<file path="src/rtl/iotdf_pkg.sv">
// Shared types and constants for the IoT data-filtering datapath.
//   state_e         : output selector FSM states (IDLE, ACTIVE)
//   FN_*            : function select codes driven on fn_sel
//   FN_BASE_DEFAULT : fn_sel code that maps to function channel 0
package iotdf_pkg;

  typedef enum logic {
    IDLE   = 1'b0,
    ACTIVE = 1'b1
  } state_e;

  // Function select codes understood by the filtering datapath.
  localparam int unsigned FN_MAX      = 1;
  localparam int unsigned FN_MIN      = 2;
  localparam int unsigned FN_AVG      = 3;
  localparam int unsigned FN_THR_HI   = 4;
  localparam int unsigned FN_THR_LO   = 5;
  localparam int unsigned FN_PEAK_MAX = 6;
  localparam int unsigned FN_PEAK_MIN = 7;

  // The engine bank starts at the first threshold function.
  localparam int unsigned FN_BASE_DEFAULT = FN_THR_HI;

endpackage : iotdf_pkg

</file>
<file path="src/rtl/fn_ch_sel.sv">
// Combinational channel picker: maps the latched function code onto one
// engine channel and returns that channel's strobe and data word.
// Ports:
//   sel_q     in  SELW        latched function code
//   fn_en     in  NUM_FN      per-channel result-ready strobes
//   fn_data   in  NUM_FN*DW   per-channel results, channel k at [k*DW +: DW]
//   sel_en    out 1           strobe of the selected channel (0 if code unmapped)
//   sel_data  out DW          data of the selected channel (0 if code unmapped)
//   multi_hot out 1           more than one fn_en bit is high
module fn_ch_sel #(
  parameter int unsigned NUM_FN  = 4,
  parameter int unsigned DW      = 128,
  parameter int unsigned SELW    = 3,
  parameter int unsigned FN_BASE = 4
) (
  input  logic [SELW-1:0]      sel_q,
  input  logic [NUM_FN-1:0]    fn_en,
  input  logic [NUM_FN*DW-1:0] fn_data,
  output logic                 sel_en,
  output logic [DW-1:0]        sel_data,
  output logic                 multi_hot
);

  // Decode code -> channel; an unmapped code selects nothing.
  always_comb begin
    sel_en   = 1'b0;
    sel_data = '0;
    for (int unsigned k = 0; k < NUM_FN; k++) begin
      if (32'(sel_q) == FN_BASE + k) begin
        sel_en   = fn_en[k];
        sel_data = fn_data[k*DW +: DW];
      end
    end
  end

  // Clearing the lowest set bit leaves something only if two or more were set.
  assign multi_hot = |(fn_en & (fn_en - NUM_FN'(1)));

endmodule : fn_ch_sel

</file>
<file path="src/rtl/iot_out_sel.sv">
// Registered output selector: latches a function select at frame start and
// forwards the selected engine's results onto a single valid/iot_out stream,
// with a saturating per-frame output count and sticky error flags.
// Build option: define IOT_OUT_ZERO_EN to force iot_out to 0 whenever
// valid is low; otherwise iot_out holds the last emitted word.
// Ports:
//   clk         in  1          rising-edge clock
//   rst         in  1          synchronous active-low reset
//   fn_sel      in  SELW       function select, sampled on accepted frame_start
//   frame_start in  1          frame begin pulse
//   frame_done  in  1          frame end pulse
//   fn_en       in  NUM_FN     per-channel result strobes
//   fn_data     in  NUM_FN*DW  per-channel results
//   err_clr     in  1          clears sticky errors
//   valid       out 1          output strobe
//   iot_out     out DW         output data
//   out_cnt     out CNTW       words emitted in current/last frame
//   busy        out 1          high while a frame is active
//   sel_err     out 1          sticky: frame_start with out-of-range fn_sel
//   coll_err    out 1          sticky: multiple fn_en bits while active
module iot_out_sel
  import iotdf_pkg::*;
#(
  parameter int unsigned NUM_FN  = 4,
  parameter int unsigned DW      = 128,
  parameter int unsigned SELW    = 3,
  parameter int unsigned FN_BASE = FN_BASE_DEFAULT,
  parameter int unsigned CNTW    = 8
) (
  input  logic                 clk,
  input  logic                 rst,
  input  logic [SELW-1:0]      fn_sel,
  input  logic                 frame_start,
  input  logic                 frame_done,
  input  logic [NUM_FN-1:0]    fn_en,
  input  logic [NUM_FN*DW-1:0] fn_data,
  input  logic                 err_clr,
  output logic                 valid,
  output logic [DW-1:0]        iot_out,
  output logic [CNTW-1:0]      out_cnt,
  output logic                 busy,
  output logic                 sel_err,
  output logic                 coll_err
);

  localparam logic [CNTW-1:0] CNT_MAX = {CNTW{1'b1}};

  state_e            state_q, state_d;
  logic [SELW-1:0]   sel_q, sel_d;
  logic              valid_q, valid_d;
  logic [DW-1:0]     iot_out_q, iot_out_d;
  logic [CNTW-1:0]   out_cnt_q, out_cnt_d;
  logic              busy_q, busy_d;
  logic              sel_err_q, sel_err_d;
  logic              coll_err_q, coll_err_d;

  logic              sel_en;
  logic [DW-1:0]     sel_data;
  logic              multi_hot;
  logic              sel_ok_c;
  logic              sel_err_set;
  logic              coll_err_set;

  fn_ch_sel #(
    .NUM_FN  (NUM_FN),
    .DW      (DW),
    .SELW    (SELW),
    .FN_BASE (FN_BASE)
  ) u_fn_ch_sel (
    .sel_q     (sel_q),
    .fn_en     (fn_en),
    .fn_data   (fn_data),
    .sel_en    (sel_en),
    .sel_data  (sel_data),
    .multi_hot (multi_hot)
  );

  // Incoming code maps onto an existing channel.
  assign sel_ok_c = (32'(fn_sel) >= FN_BASE) &&
                    (32'(fn_sel) <= FN_BASE + NUM_FN - 1);

  // State register and output flops.
  always_ff @(posedge clk) begin
    if (!rst) begin
      state_q    <= IDLE;
      sel_q      <= '0;
      valid_q    <= 1'b0;
      iot_out_q  <= '0;
      out_cnt_q  <= '0;
      busy_q     <= 1'b0;
      sel_err_q  <= 1'b0;
      coll_err_q <= 1'b0;
    end else begin
      state_q    <= state_d;
      sel_q      <= sel_d;
      valid_q    <= valid_d;
      iot_out_q  <= iot_out_d;
      out_cnt_q  <= out_cnt_d;
      busy_q     <= busy_d;
      sel_err_q  <= sel_err_d;
      coll_err_q <= coll_err_d;
    end
  end

  // Next-state and next-output logic.
  always_comb begin
    state_d      = state_q;
    sel_d        = sel_q;
    valid_d      = 1'b0;
`ifdef IOT_OUT_ZERO_EN
    iot_out_d    = '0;
`else
    iot_out_d    = iot_out_q;
`endif
    out_cnt_d    = out_cnt_q;
    sel_err_set  = 1'b0;
    coll_err_set = 1'b0;

    case (state_q)
      IDLE: begin
        if (frame_start) begin
          if (sel_ok_c) begin
            sel_d     = fn_sel;
            out_cnt_d = '0;
            state_d   = ACTIVE;
          end else begin
            sel_err_set = 1'b1;
          end
        end
      end

      ACTIVE: begin
        // The emission always uses the channel latched before this edge, so
        // a word in flight during a restart still goes out.
        if (sel_en) begin
          valid_d   = 1'b1;
          iot_out_d = sel_data;
          if (out_cnt_q != CNT_MAX) begin
            out_cnt_d = out_cnt_q + CNTW'(1);
          end
        end
        if (multi_hot) begin
          coll_err_set = 1'b1;
        end
        // Restart dominates frame_done; the new frame starts from zero so
        // the in-flight word is not counted.
        if (frame_start) begin
          out_cnt_d = '0;
          if (sel_ok_c) begin
            sel_d = fn_sel;
          end else begin
            sel_err_set = 1'b1;
            state_d     = IDLE;
          end
        end else if (frame_done) begin
          state_d = IDLE;
        end
      end

      default: state_d = IDLE;
    endcase

    // A new error in the same cycle beats the clear.
    sel_err_d  = sel_err_set  | (sel_err_q  & ~err_clr);
    coll_err_d = coll_err_set | (coll_err_q & ~err_clr);
    busy_d     = (state_d == ACTIVE);
  end

  assign valid    = valid_q;
  assign iot_out  = iot_out_q;
  assign out_cnt  = out_cnt_q;
  assign busy     = busy_q;
  assign sel_err  = sel_err_q;
  assign coll_err = coll_err_q;

endmodule : iot_out_sel

</file>
<file path="config.mk">
export PLATFORM = ihp-sg13g2
export DESIGN_NAME = iot_out_sel
export DESIGN_NICKNAME = d
export VERILOG_FILES = /design/src/rtl/iotdf_pkg.sv /design/src/rtl/fn_ch_sel.sv /design/src/rtl/iot_out_sel.sv
export SDC_FILE = /design/constraint.sdc
export NUM_CORES = 1
export LEC_CHECK = 0
export BUFFER_PORTS_ARGS = -buffer_cell sg13g2_buf_2
export CAP_MARGIN = 10
export CORE_ASPECT_RATIO = 1.5
export CORE_MARGIN = 20
export CORE_UTILIZATION = 42
export CTS_CLUSTER_SIZE = 7
export DETAILED_ROUTE_END_ITERATION = 10
export GPL_ROUTABILITY_DRIVEN = 0
export PLACE_DENSITY = 0.86
export SLEW_MARGIN = 30
export SYNTH_ARGS = -nofsm -noshare
export SYNTH_HDL_FRONTEND = slang
export SYNTH_HIERARCHICAL = 1
export SYNTH_SLANG_ARGS = --single-unit
</file>
<file path="constraint.sdc">
create_clock -name clk -period 1.4 [get_ports clk]
set_input_delay 0.07 -clock clk [delete_from_list [all_inputs] [get_ports clk]]
set_output_delay 0.07 -clock clk [all_outputs]
set_load 0.05 [all_outputs]
</file>
==> impl_metrics.csv, run 1 <==
group,metric,value,unit
status,status,"complete, but fails checks",
status,violations,"max-fanout violations",
synth,synth-main-ff-cell,"dfrbpq_1",
cells_and_area,antenna_cells,0,
timing,fin_worst_skew,4.88,ps
global_routing,grt_pass1_vias,11200,
clock_network,clockBufferDepth,3,
drt,num_vias,10900,
die,ioPinCount,664,
drt,drt_wl_total,64500,um
power,ir_drop,4.16,mV
timing,min_period_over_period,0.937,
clock_network,root_buffer,"buf_8",
clock_network,cts_tree,"done",
hold_path,hold_class,"input port to flop",
synth,synth_cell_types,27,
power,power.total,0.0120,W
synth,synth-simple-area-share,0.187,
timing,layout_min_cycle_time,1310,ps
placed_design,io_buffer_count,663,
critical_path,critPathMaxStageDelay,200,ps
critical_path,cp.arrival,1550,ps
timing,worst_pin_slew,233,ps
synth,ys_seq_area_frac,0.384,
timing,hold_violations,0,
die,start_util,0.431,
flow_run,maxCapViolations,0,
global_routing,grt_remaining_overflow,0,
cells_and_area,final_cell_mix,"buf_2 (691), nand2_1 (265), dfrbpq_1 (143), tiehi (143), a21oi_1 (134)",
timing,setup_viol,0,
die,std_cell_rows,66,
critical_path,cpMaxStageDelayCell,"mux4_1",
timing,fmax,762,MHz
global_routing,grt_pass1_wl,92100,um
cells_and_area,nets,2410,
clock_network,postCtsSetupBuffers,0,
power,cellLeakagePower,1180,nW
clock_network,insertion_delay,370,ps
drt,ant_nets,0,
die,dieArea,0.0621,mm2
clock_network,cts.htree.levels,5,
synth,synth-compound-area-share,0.0775,
die,die_x,210,um
synth,syn_area,0.0183,mm2
drt,drtIter0Drc,693,
cells_and_area,drive_gt1_frac,0.409,
drt,viasPerCell,5.73,
global_routing,grt_antenna_before_repair,0,
drt,drc,0,
critical_path,cp-start-kind,"flop",
critical_path,path_class,"flop to flop",
synth,yosys_warnings,4,
synth,synth_comb_area_leader,"multiplexers",
global_routing,grt_max_degree,17,
synth,synthCells,957,
timing,hold-worst-slack,48.6,ps
drt,wl_per_cell,34.0,um
clock_network,clkTransAtPathRegs,30,ps
synth,synth_seq_cells,143,
die,tap-cell-count,0,
clock_network,clock_sinks,143,
critical_path,crit_fanout,8,
die,core-area,0.0424,mm2
timing,rsz0062_at_grt,"no",
cells_and_area,final_common_cell,"buf_2",
timing,relSlewSlack,0.907,
synth,synth_mux_area_frac,0.269,
global_routing,grt.total_usage,0.135,
critical_path,required,1630,ps
die,die_h,295,um
critical_path,path_cells,"mux4_1, and2_2, and2_1, buf_8, buf_1, buf_4, nand2_1, a21oi_1",
timing,slew_viol_final,0,
timing,drv_fanout,1,
critical_path,worstSetupEndpointType,"flop",
placed_design,dp_hpwl,56600,um
power,pwr_density_cell,440,mW/mm2
synth,synth_xor_area_frac,0,
synth,syn_area_per_cell,19.1,um2
drt,first_pass_iters,5,
clock_network,cts_made_buffers,49,
cells_and_area,syn_to_final_growth,49.1,%
## cells in the mapped netlist (all sizes together), types with 4 or more instances
library cell / number / area (um2)
a21o: 5 / 63.5
a21oi: 134 / 1220
a22oi: 4 / 43.4
and2: 134 / 1220
buf: 95 / 1450
dfrbpq: 143 / 7010
inv: 10 / 54.4
mux4: 129 / 4920
nand2: 266 / 1930
nor2: 8 / 58.1
o21ai: 7 / 63.5
## path summary, 6_finish.rpt
path / from / end / slack (ps) / cells after the start
max: sel_q[0] / iot_out[120] / 90 / 8
min: fn_en[2] / coll_err / 50 / 5
min reg2reg: iot_out[98] / iot_out[98] / 290 / 2
max reg2reg: sel_q[0] / iot_out[120] / 90 / 8
## cell type report
type,count,area (um2)
fill,2023,15200
multi-input combinational,708,9740
timing repair buffer,831,7790
sequential,143,7010
clock buffer,49,1500
tie,143,1040
clock inverter,15,81.6
inverter,10,54.4
## registers in the layout, indices dropped and copies added (netlist names)
register / count
sel_err: 1
valid: 1
busy: 1
coll_err: 1
out_cnt: 8
sel_q: 3
iot_out: 128
## logic make-up after synthesis
logic type | Yosys count
DFF | 143
muxes | 129
buffers and inverters | 105
and+or+nand+nor | 427
other | 1
AOI/OAI and AO/OA | 152
## power by group
| group | switching (W) | internal [W] | total, W |
|---|---|---|---|
| registers | 0.0000105 | 0.00556 | 0.00557 |
| clock network | 0.00150 | 0.00342 | 0.00492 |
| logic | 0.000580 | 0.000904 | 0.00149 |
| total | 0.00209 | 0.00988 | 0.0120 |
## metrics by stage
stage	utilization	TNS [ps]	setup WS, ps	instances	instance area [um2]
after CTS	0.639	0	13.7	1899	27100
after global placement	0.598	0	91.2	1825	25400
after detailed placement	0.598	-658	-85.6	1826	25400
after global routing	0.642	0	1.29	1899	27200
after floorplan	-	0	71.0	1099	19300
final	0.642	0	88.2	1899	27200
## metal layers
metal   track usage  vias up  routed length, um
Metal4      0.00604        0               2810
Metal1            -     5363                  -
Metal2        0.350     5143              34800
Metal5            0        -                  0
Metal3        0.200      380              26900
## worst max-delay path: cells and delay by family, from the launching register on
| kind | cells | cell delay (ps) |
|---|---|---|
| mux | 1 | 200 |
| flops | 1 | 180 |
| compound gates | 1 | 80 |
| simple gates | 3 | 360 |
| buf+inv | 3 | 340 |
## what timing repair did
action / 4_1_cts / 5_1_grt
hold buffers: 9 / 0
resized for setup: 4 / 22
endpoints found under the setup margin: 20 / 71
hold endpoints to repair: 6 / 0
cloned: 0 / 0
Note: power is estimated with default switching activity, not from simulation.
==> run 2: changes to the inputs <==
Settings changed: CELL_PAD_IN_SITES_DETAIL_PLACEMENT from default to 1, CELL_PAD_IN_SITES_GLOBAL_PLACEMENT from default to 2, CORE_UTILIZATION 42 to 26, PLACE_DENSITY 0.86 to 0.87.
==> impl_metrics.csv, run 2 (synthesized netlist as in run 1, its figures left out) <==
group,metric,value,unit
clock_network,clockBufferDepth,3,
cells_and_area,syn_to_final_growth,52.4,%
global_routing,grt_antenna_before_repair,0,
power,pwr_density_cell,502,mW/mm2
drt,num_vias,9969,
critical_path,cp-start-kind,"flop",
critical_path,crit_fanout,8,
timing,fin_worst_skew,10.7,ps
status,status,"complete, but fails checks",
placed_design,dp_hpwl,56500,um
power,power_frac_seq,0.399,
global_routing,use_metal2,0.212,
cells_and_area,final_common_cell,"buf_2",
clock_network,clock_sinks,143,
cells_and_area,drive_gt1_frac,0.408,
cells_and_area,antenna_cells,0,
drt,first_pass_iters,4,
clock_network,cts.htree.levels,5,
global_routing,use_metal4,0,
drt,drt_wl_total,65200,um
hold_path,hold_class,"input port to flop",
timing,hold-worst-slack,49.4,ps
power,swShare,0.172,
timing,layout_min_cycle_time,1320,ps
global_routing,grt.total_usage,0.0896,
status,violations,"max-fanout violations",
clock_network,clkTransAtPathRegs,20,ps
critical_path,worstSetupEndpointType,"flop",
die,die_h,364,um
die,ioPinCount,664,
placed_design,io_buffer_count,663,
cells_and_area,largest_reg_flops,128,
timing,relSlewSlack,0.855,
clock_network,cts_made_buffers,49,
die,start_util,0.263,
clock_network,insertion_delay,300,ps
critical_path,path_class,"flop to flop",
cells_and_area,final_cell_mix,"buf_2 (697), nand2_1 (265), tiehi (143)",
timing,rsz0062_at_grt,"no",
global_routing,grt_remaining_overflow,0,
power,pwr-share-comb,0.105,
die,core-area,0.0694,mm2
die,std_cell_rows,85,
power,internal_power,0.0116,W
timing,worst_pin_slew,364,ps
drt,drc,0,
timing,drv_fanout,1,
power,cellLeakagePower,2620,nW
critical_path,required,1570,ps
timing,setup_viol,0,
die,dieArea,0.0934,mm2
global_routing,grt_pass1_vias,11200,
timing,min_period_over_period,0.943,
drt,ant_nets,0,
timing,hold_violations,0,
power,switchingPower,0.00241,W
timing,slew_viol_final,0,
global_routing,groute.layer.metal3.usage,0.152,
cells_and_area,fin_util,0.401,
global_routing,grt_pass1_wl,92100,um
drt,viasPerCell,5.26,
drt,wl_per_cell,34.4,um
die,die_x,256,um
flow_run,maxCapViolations,0,
die,tap-cell-count,0,
global_routing,grt_max_degree,17,
cells_and_area,nets,2407,
global_routing,grt.busiest_layer,"Metal2",
drt,drtIter0Drc,339,
clock_network,root_buffer,"buf_16",
timing,fmax,757,MHz
power,ir_drop,9.13,mV
power,pwr-share-clk,0.496,
critical_path,cp.arrival,1490,ps
clock_network,cts_tree,"done",
## run 2: final timing paths
kind	from	end	slack [ps]	cells after the start
min reg2reg	iot_out[62]	iot_out[62]	290	2
max reg2reg	sel_q[0]	iot_out[124]	80	7
min	fn_sel[2]	sel_q[0]	50	3
max	sel_q[0]	iot_out[124]	80	7
## run 2: power groups by stage
stage | combinational [W] | clock (W) | sequential (W)
finish | 0.00146 | 0.00694 | 0.00557
global route | 0.00157 | 0.00726 | 0.00557
CTS | 0.00146 | 0.00705 | 0.00557
detailed placement | 0.00144 | 0 | 0.00561
global placement | 0.00142 | 0 | 0.00561
floorplan | 0.000798 | 0 | 0.00563
## run 2: critical path: stages (launching register included)
cell	delay (ps)
dfrbpq_2	210
buf_4	150
buf_4	150
buf_2	210
mux4_1	280
and2_1	80
nand2_1	40
a21oi_1	60
## run 2: cell type report
type	instances	area, um2
inverters	10	54.4
clock inverters	15	81.6
multi-input cells	708	9740
repair buffers	828	7670
tie cells	143	1040
fillers	4926	41600
clock buffers	49	2220
flip-flops and latches	143	7010
## run 2: repair_timing
item / 4_1_cts / 5_1_grt
pin swaps: 0 / 0
hold buffers: 6 / 0
endpoints found under the setup margin: 5 / 43
setup buffers: 0 / 0
endpoints found under the hold margin: 5 / 0
gates resized for setup: 3 / 6
## run 2: metrics by stage
| stage | area, um2 | cells | setup TNS [ps] | worst slack [ps] | power (W) |
|---|---|---|---|---|---|
| detailed placement | 25400 | 1826 | -5.78 | -4.82 | 0.00705 |
| CTS | 27800 | 1896 | 0 | 25.8 | 0.0141 |
| floorplan | 19300 | 1099 | 0 | 71.0 | 0.00642 |
| global route | 27800 | 1896 | 0 | 1.61 | 0.0144 |
| global placement | 25400 | 1826 | 0 | 57.9 | 0.00703 |
| finish | 27800 | 1896 | 0 | 79.2 | 0.0140 |
## run 2: metal layers
| layer | vias to the layer above | share of wire | routed length, um |
|---|---|---|---|
| Metal3 | 66 | 0.48 | 31100 |
| Metal5 | - | 0.00011 | 7 |
| Metal2 | 4540 | 0.52 | 33900 |
| Metal4 | 2 | 0.0042 | 272 |
| Metal1 | 5361 | - | - |
==> run 3: changes to the inputs <==
Settings changed: REMOVE_ABC_BUFFERS from default to 1, SETUP_SLACK_MARGIN from default to 0.5.
==> impl_metrics.csv, run 3 (synthesized netlist as in run 1, its figures left out) <==
group,metric,value,unit
clock_network,insertion_delay,300,ps
flow_run,maxCapViolations,0,
critical_path,critPathMaxStageDelay,190,ps
timing,fin_worst_skew,11.4,ps
timing,fmax,827,MHz
cells_and_area,drive_gt1_frac,0.546,
die,std_cell_rows,85,
die,dieArea,0.0934,mm2
cells_and_area,final_cell_mix,"buf_2 (684), nand2_1 (145), tiehi (143)",
critical_path,path_class,"flop to flop",
critical_path,path_cells,"mux4_1, and2_2, and2_2, buf_8, buf_16, buf_16, buf_16, nand2_2, a21oi_2",
critical_path,cpMostUsedCell,"buf_16",
cells_and_area,design_area,0.0309,mm2
drt,drt_wl_total,68100,um
status,violations,"max-fanout violations",
clock_network,cts.htree.levels,5,
timing,rsz0062_at_grt,"yes",
global_routing,grt.total_usage,0.0914,
power,ir_drop,9.16,mV
timing,hold-worst-slack,77.3,ps
critical_path,worstSetupEndpointType,"flop",
global_routing,grt_remaining_overflow,0,
cells_and_area,syn_to_final_growth,69.3,%
clock_network,root_buffer,"buf_16",
die,ioPinCount,664,
die,die_x,256,um
placed_design,io_buffer_count,663,
timing,layout_min_cycle_time,1210,ps
timing,relSlewSlack,0.894,
global_routing,grt_max_degree,17,
drt,drc,0,
cells_and_area,nets,2442,
drt,num_vias,10200,
timing,drv_fanout,1,
timing,hold_violations,0,
global_routing,grt_pass1_vias,11400,
drt,drtIter0Drc,339,
clock_network,clockBufferDepth,3,
hold_path,min_from,"fn_sel[2]",
critical_path,path_buf_inv,4,
cells_and_area,final_common_cell,"buf_2",
timing,worst_pin_slew,265,ps
placed_design,dpl_cell_area,0.0254,mm2
clock_network,cts_made_buffers,49,
critical_path,cp-start-kind,"flop",
timing,min_period_over_period,0.863,
critical_path,cp.arrival,1370,ps
die,core-area,0.0694,mm2
cells_and_area,antenna_cells,0,
timing,setup_viol,0,
die,tap-cell-count,0,
cells_and_area,largest_reg_flops,128,
clock_network,cts_tree,"done",
power,pwr_density_cell,457,mW/mm2
cells_and_area,fillers,4721,
global_routing,grt_antenna_before_repair,0,
critical_path,rrSetupSlack,190,ps
drt,viasPerCell,5.30,
die,die_h,364,um
critical_path,worstReg2RegStart,"sel_q[0]",
drt,wl_per_cell,35.3,um
clock_network,clkTransAtPathRegs,20,ps
hold_path,hold_class,"input port to flop",
critical_path,required,1560,ps
power,cellLeakagePower,2510,nW
die,start_util,0.263,
critical_path,ff2ff_path_depth,9,
critical_path,cpMaxStageDelayCell,"dfrbpq_2",
clock_network,clock_sinks,143,
critical_path,cpLargestDelayFamily,"buffers and inverters",
hold_path,hold_path_end,"sel_err",
critical_path,rr_endpoint,"iot_out[72]",
timing,slew_viol_final,0,
critical_path,crit_fanout,8,
placed_design,dp_hpwl,56700,um
status,status,"complete, but fails checks",
hold_path,hold_depth,4,
drt,ant_nets,0,
global_routing,grt_pass1_wl,94500,um
drt,first_pass_iters,4,
[run 3: cell type report]
| type | instances | area [um2] | area share |
|---|---|---|---|
| multi-input cells | 708 | 10700 | 0.347 |
| repair buffers | 863 | 9770 | 0.316 |
| flip-flops and latches | 143 | 7010 | 0.227 |
| clock buffers | 49 | 2220 | 0.0720 |
| tie cells | 143 | 1040 | 0.0336 |
| clock inverters | 15 | 81.6 | 0.00264 |
| inverters | 10 | 54.4 | 0.00176 |
[run 3: worst max-delay path by stage]
stage | from | end | slack [ps] | depth (start not counted)
finish | sel_q[0] | iot_out[72] | 190 | 9
global route | sel_q[0] | out_cnt[6] | 120 | 8
CTS | sel_q[0] | iot_out[41] | 190 | 9
global placement | sel_q[0] | iot_out[2] | 70 | 6
floorplan | sel_q[0] | iot_out[0] | -5060 | 5
detailed placement | sel_q[0] | iot_out[17] | -80 | 9
[run 3: tightest hold or removal path, delay by kind of cell]
kind / cells / cell delay (ps)
buffers and inverters: 2 / 140
AND/OR/NAND/NOR: 1 / 40
AO/OA/AOI/OAI: 1 / 80
[run 3: report_power, final]
part           internal, W  switching (W)
sequential         0.00556      0.0000113
clock              0.00509        0.00183
combinational     0.000989       0.000616
[run 3: per-layer routing]
metal   routed length, um  GRT usage  up-vias
Metal2              35300      0.217     4688
Metal4                762    0.00139        0
Metal1                  -          -     5445
Metal3              32000      0.154      103
Metal5                  0          0        -
[run 3: what timing repair did]
action                                 CTS  global route
pin swaps                               74            79
setup endpoints to repair              137           138
hold buffers                             7             0
setup buffers                           15            17
endpoints found under the hold margin    5             0
resized for setup                      292           125
[run 3: per-stage QoR]
stage	total power (W)	setup slack [ps]	std cells	setup TNS, ps	utilization
2_1_floorplan	0.00666	-5060	1004	-694550	-
3_3_place_gp	0.00701	72.8	1827	0	0.365
3_5_place_dp	0.00704	-78.0	1828	-425	0.366
4_1_cts	0.0141	190	1914	0	0.430
5_1_grt	0.0145	121	1931	0	0.445
6_report	0.0141	191	1931	0	0.445
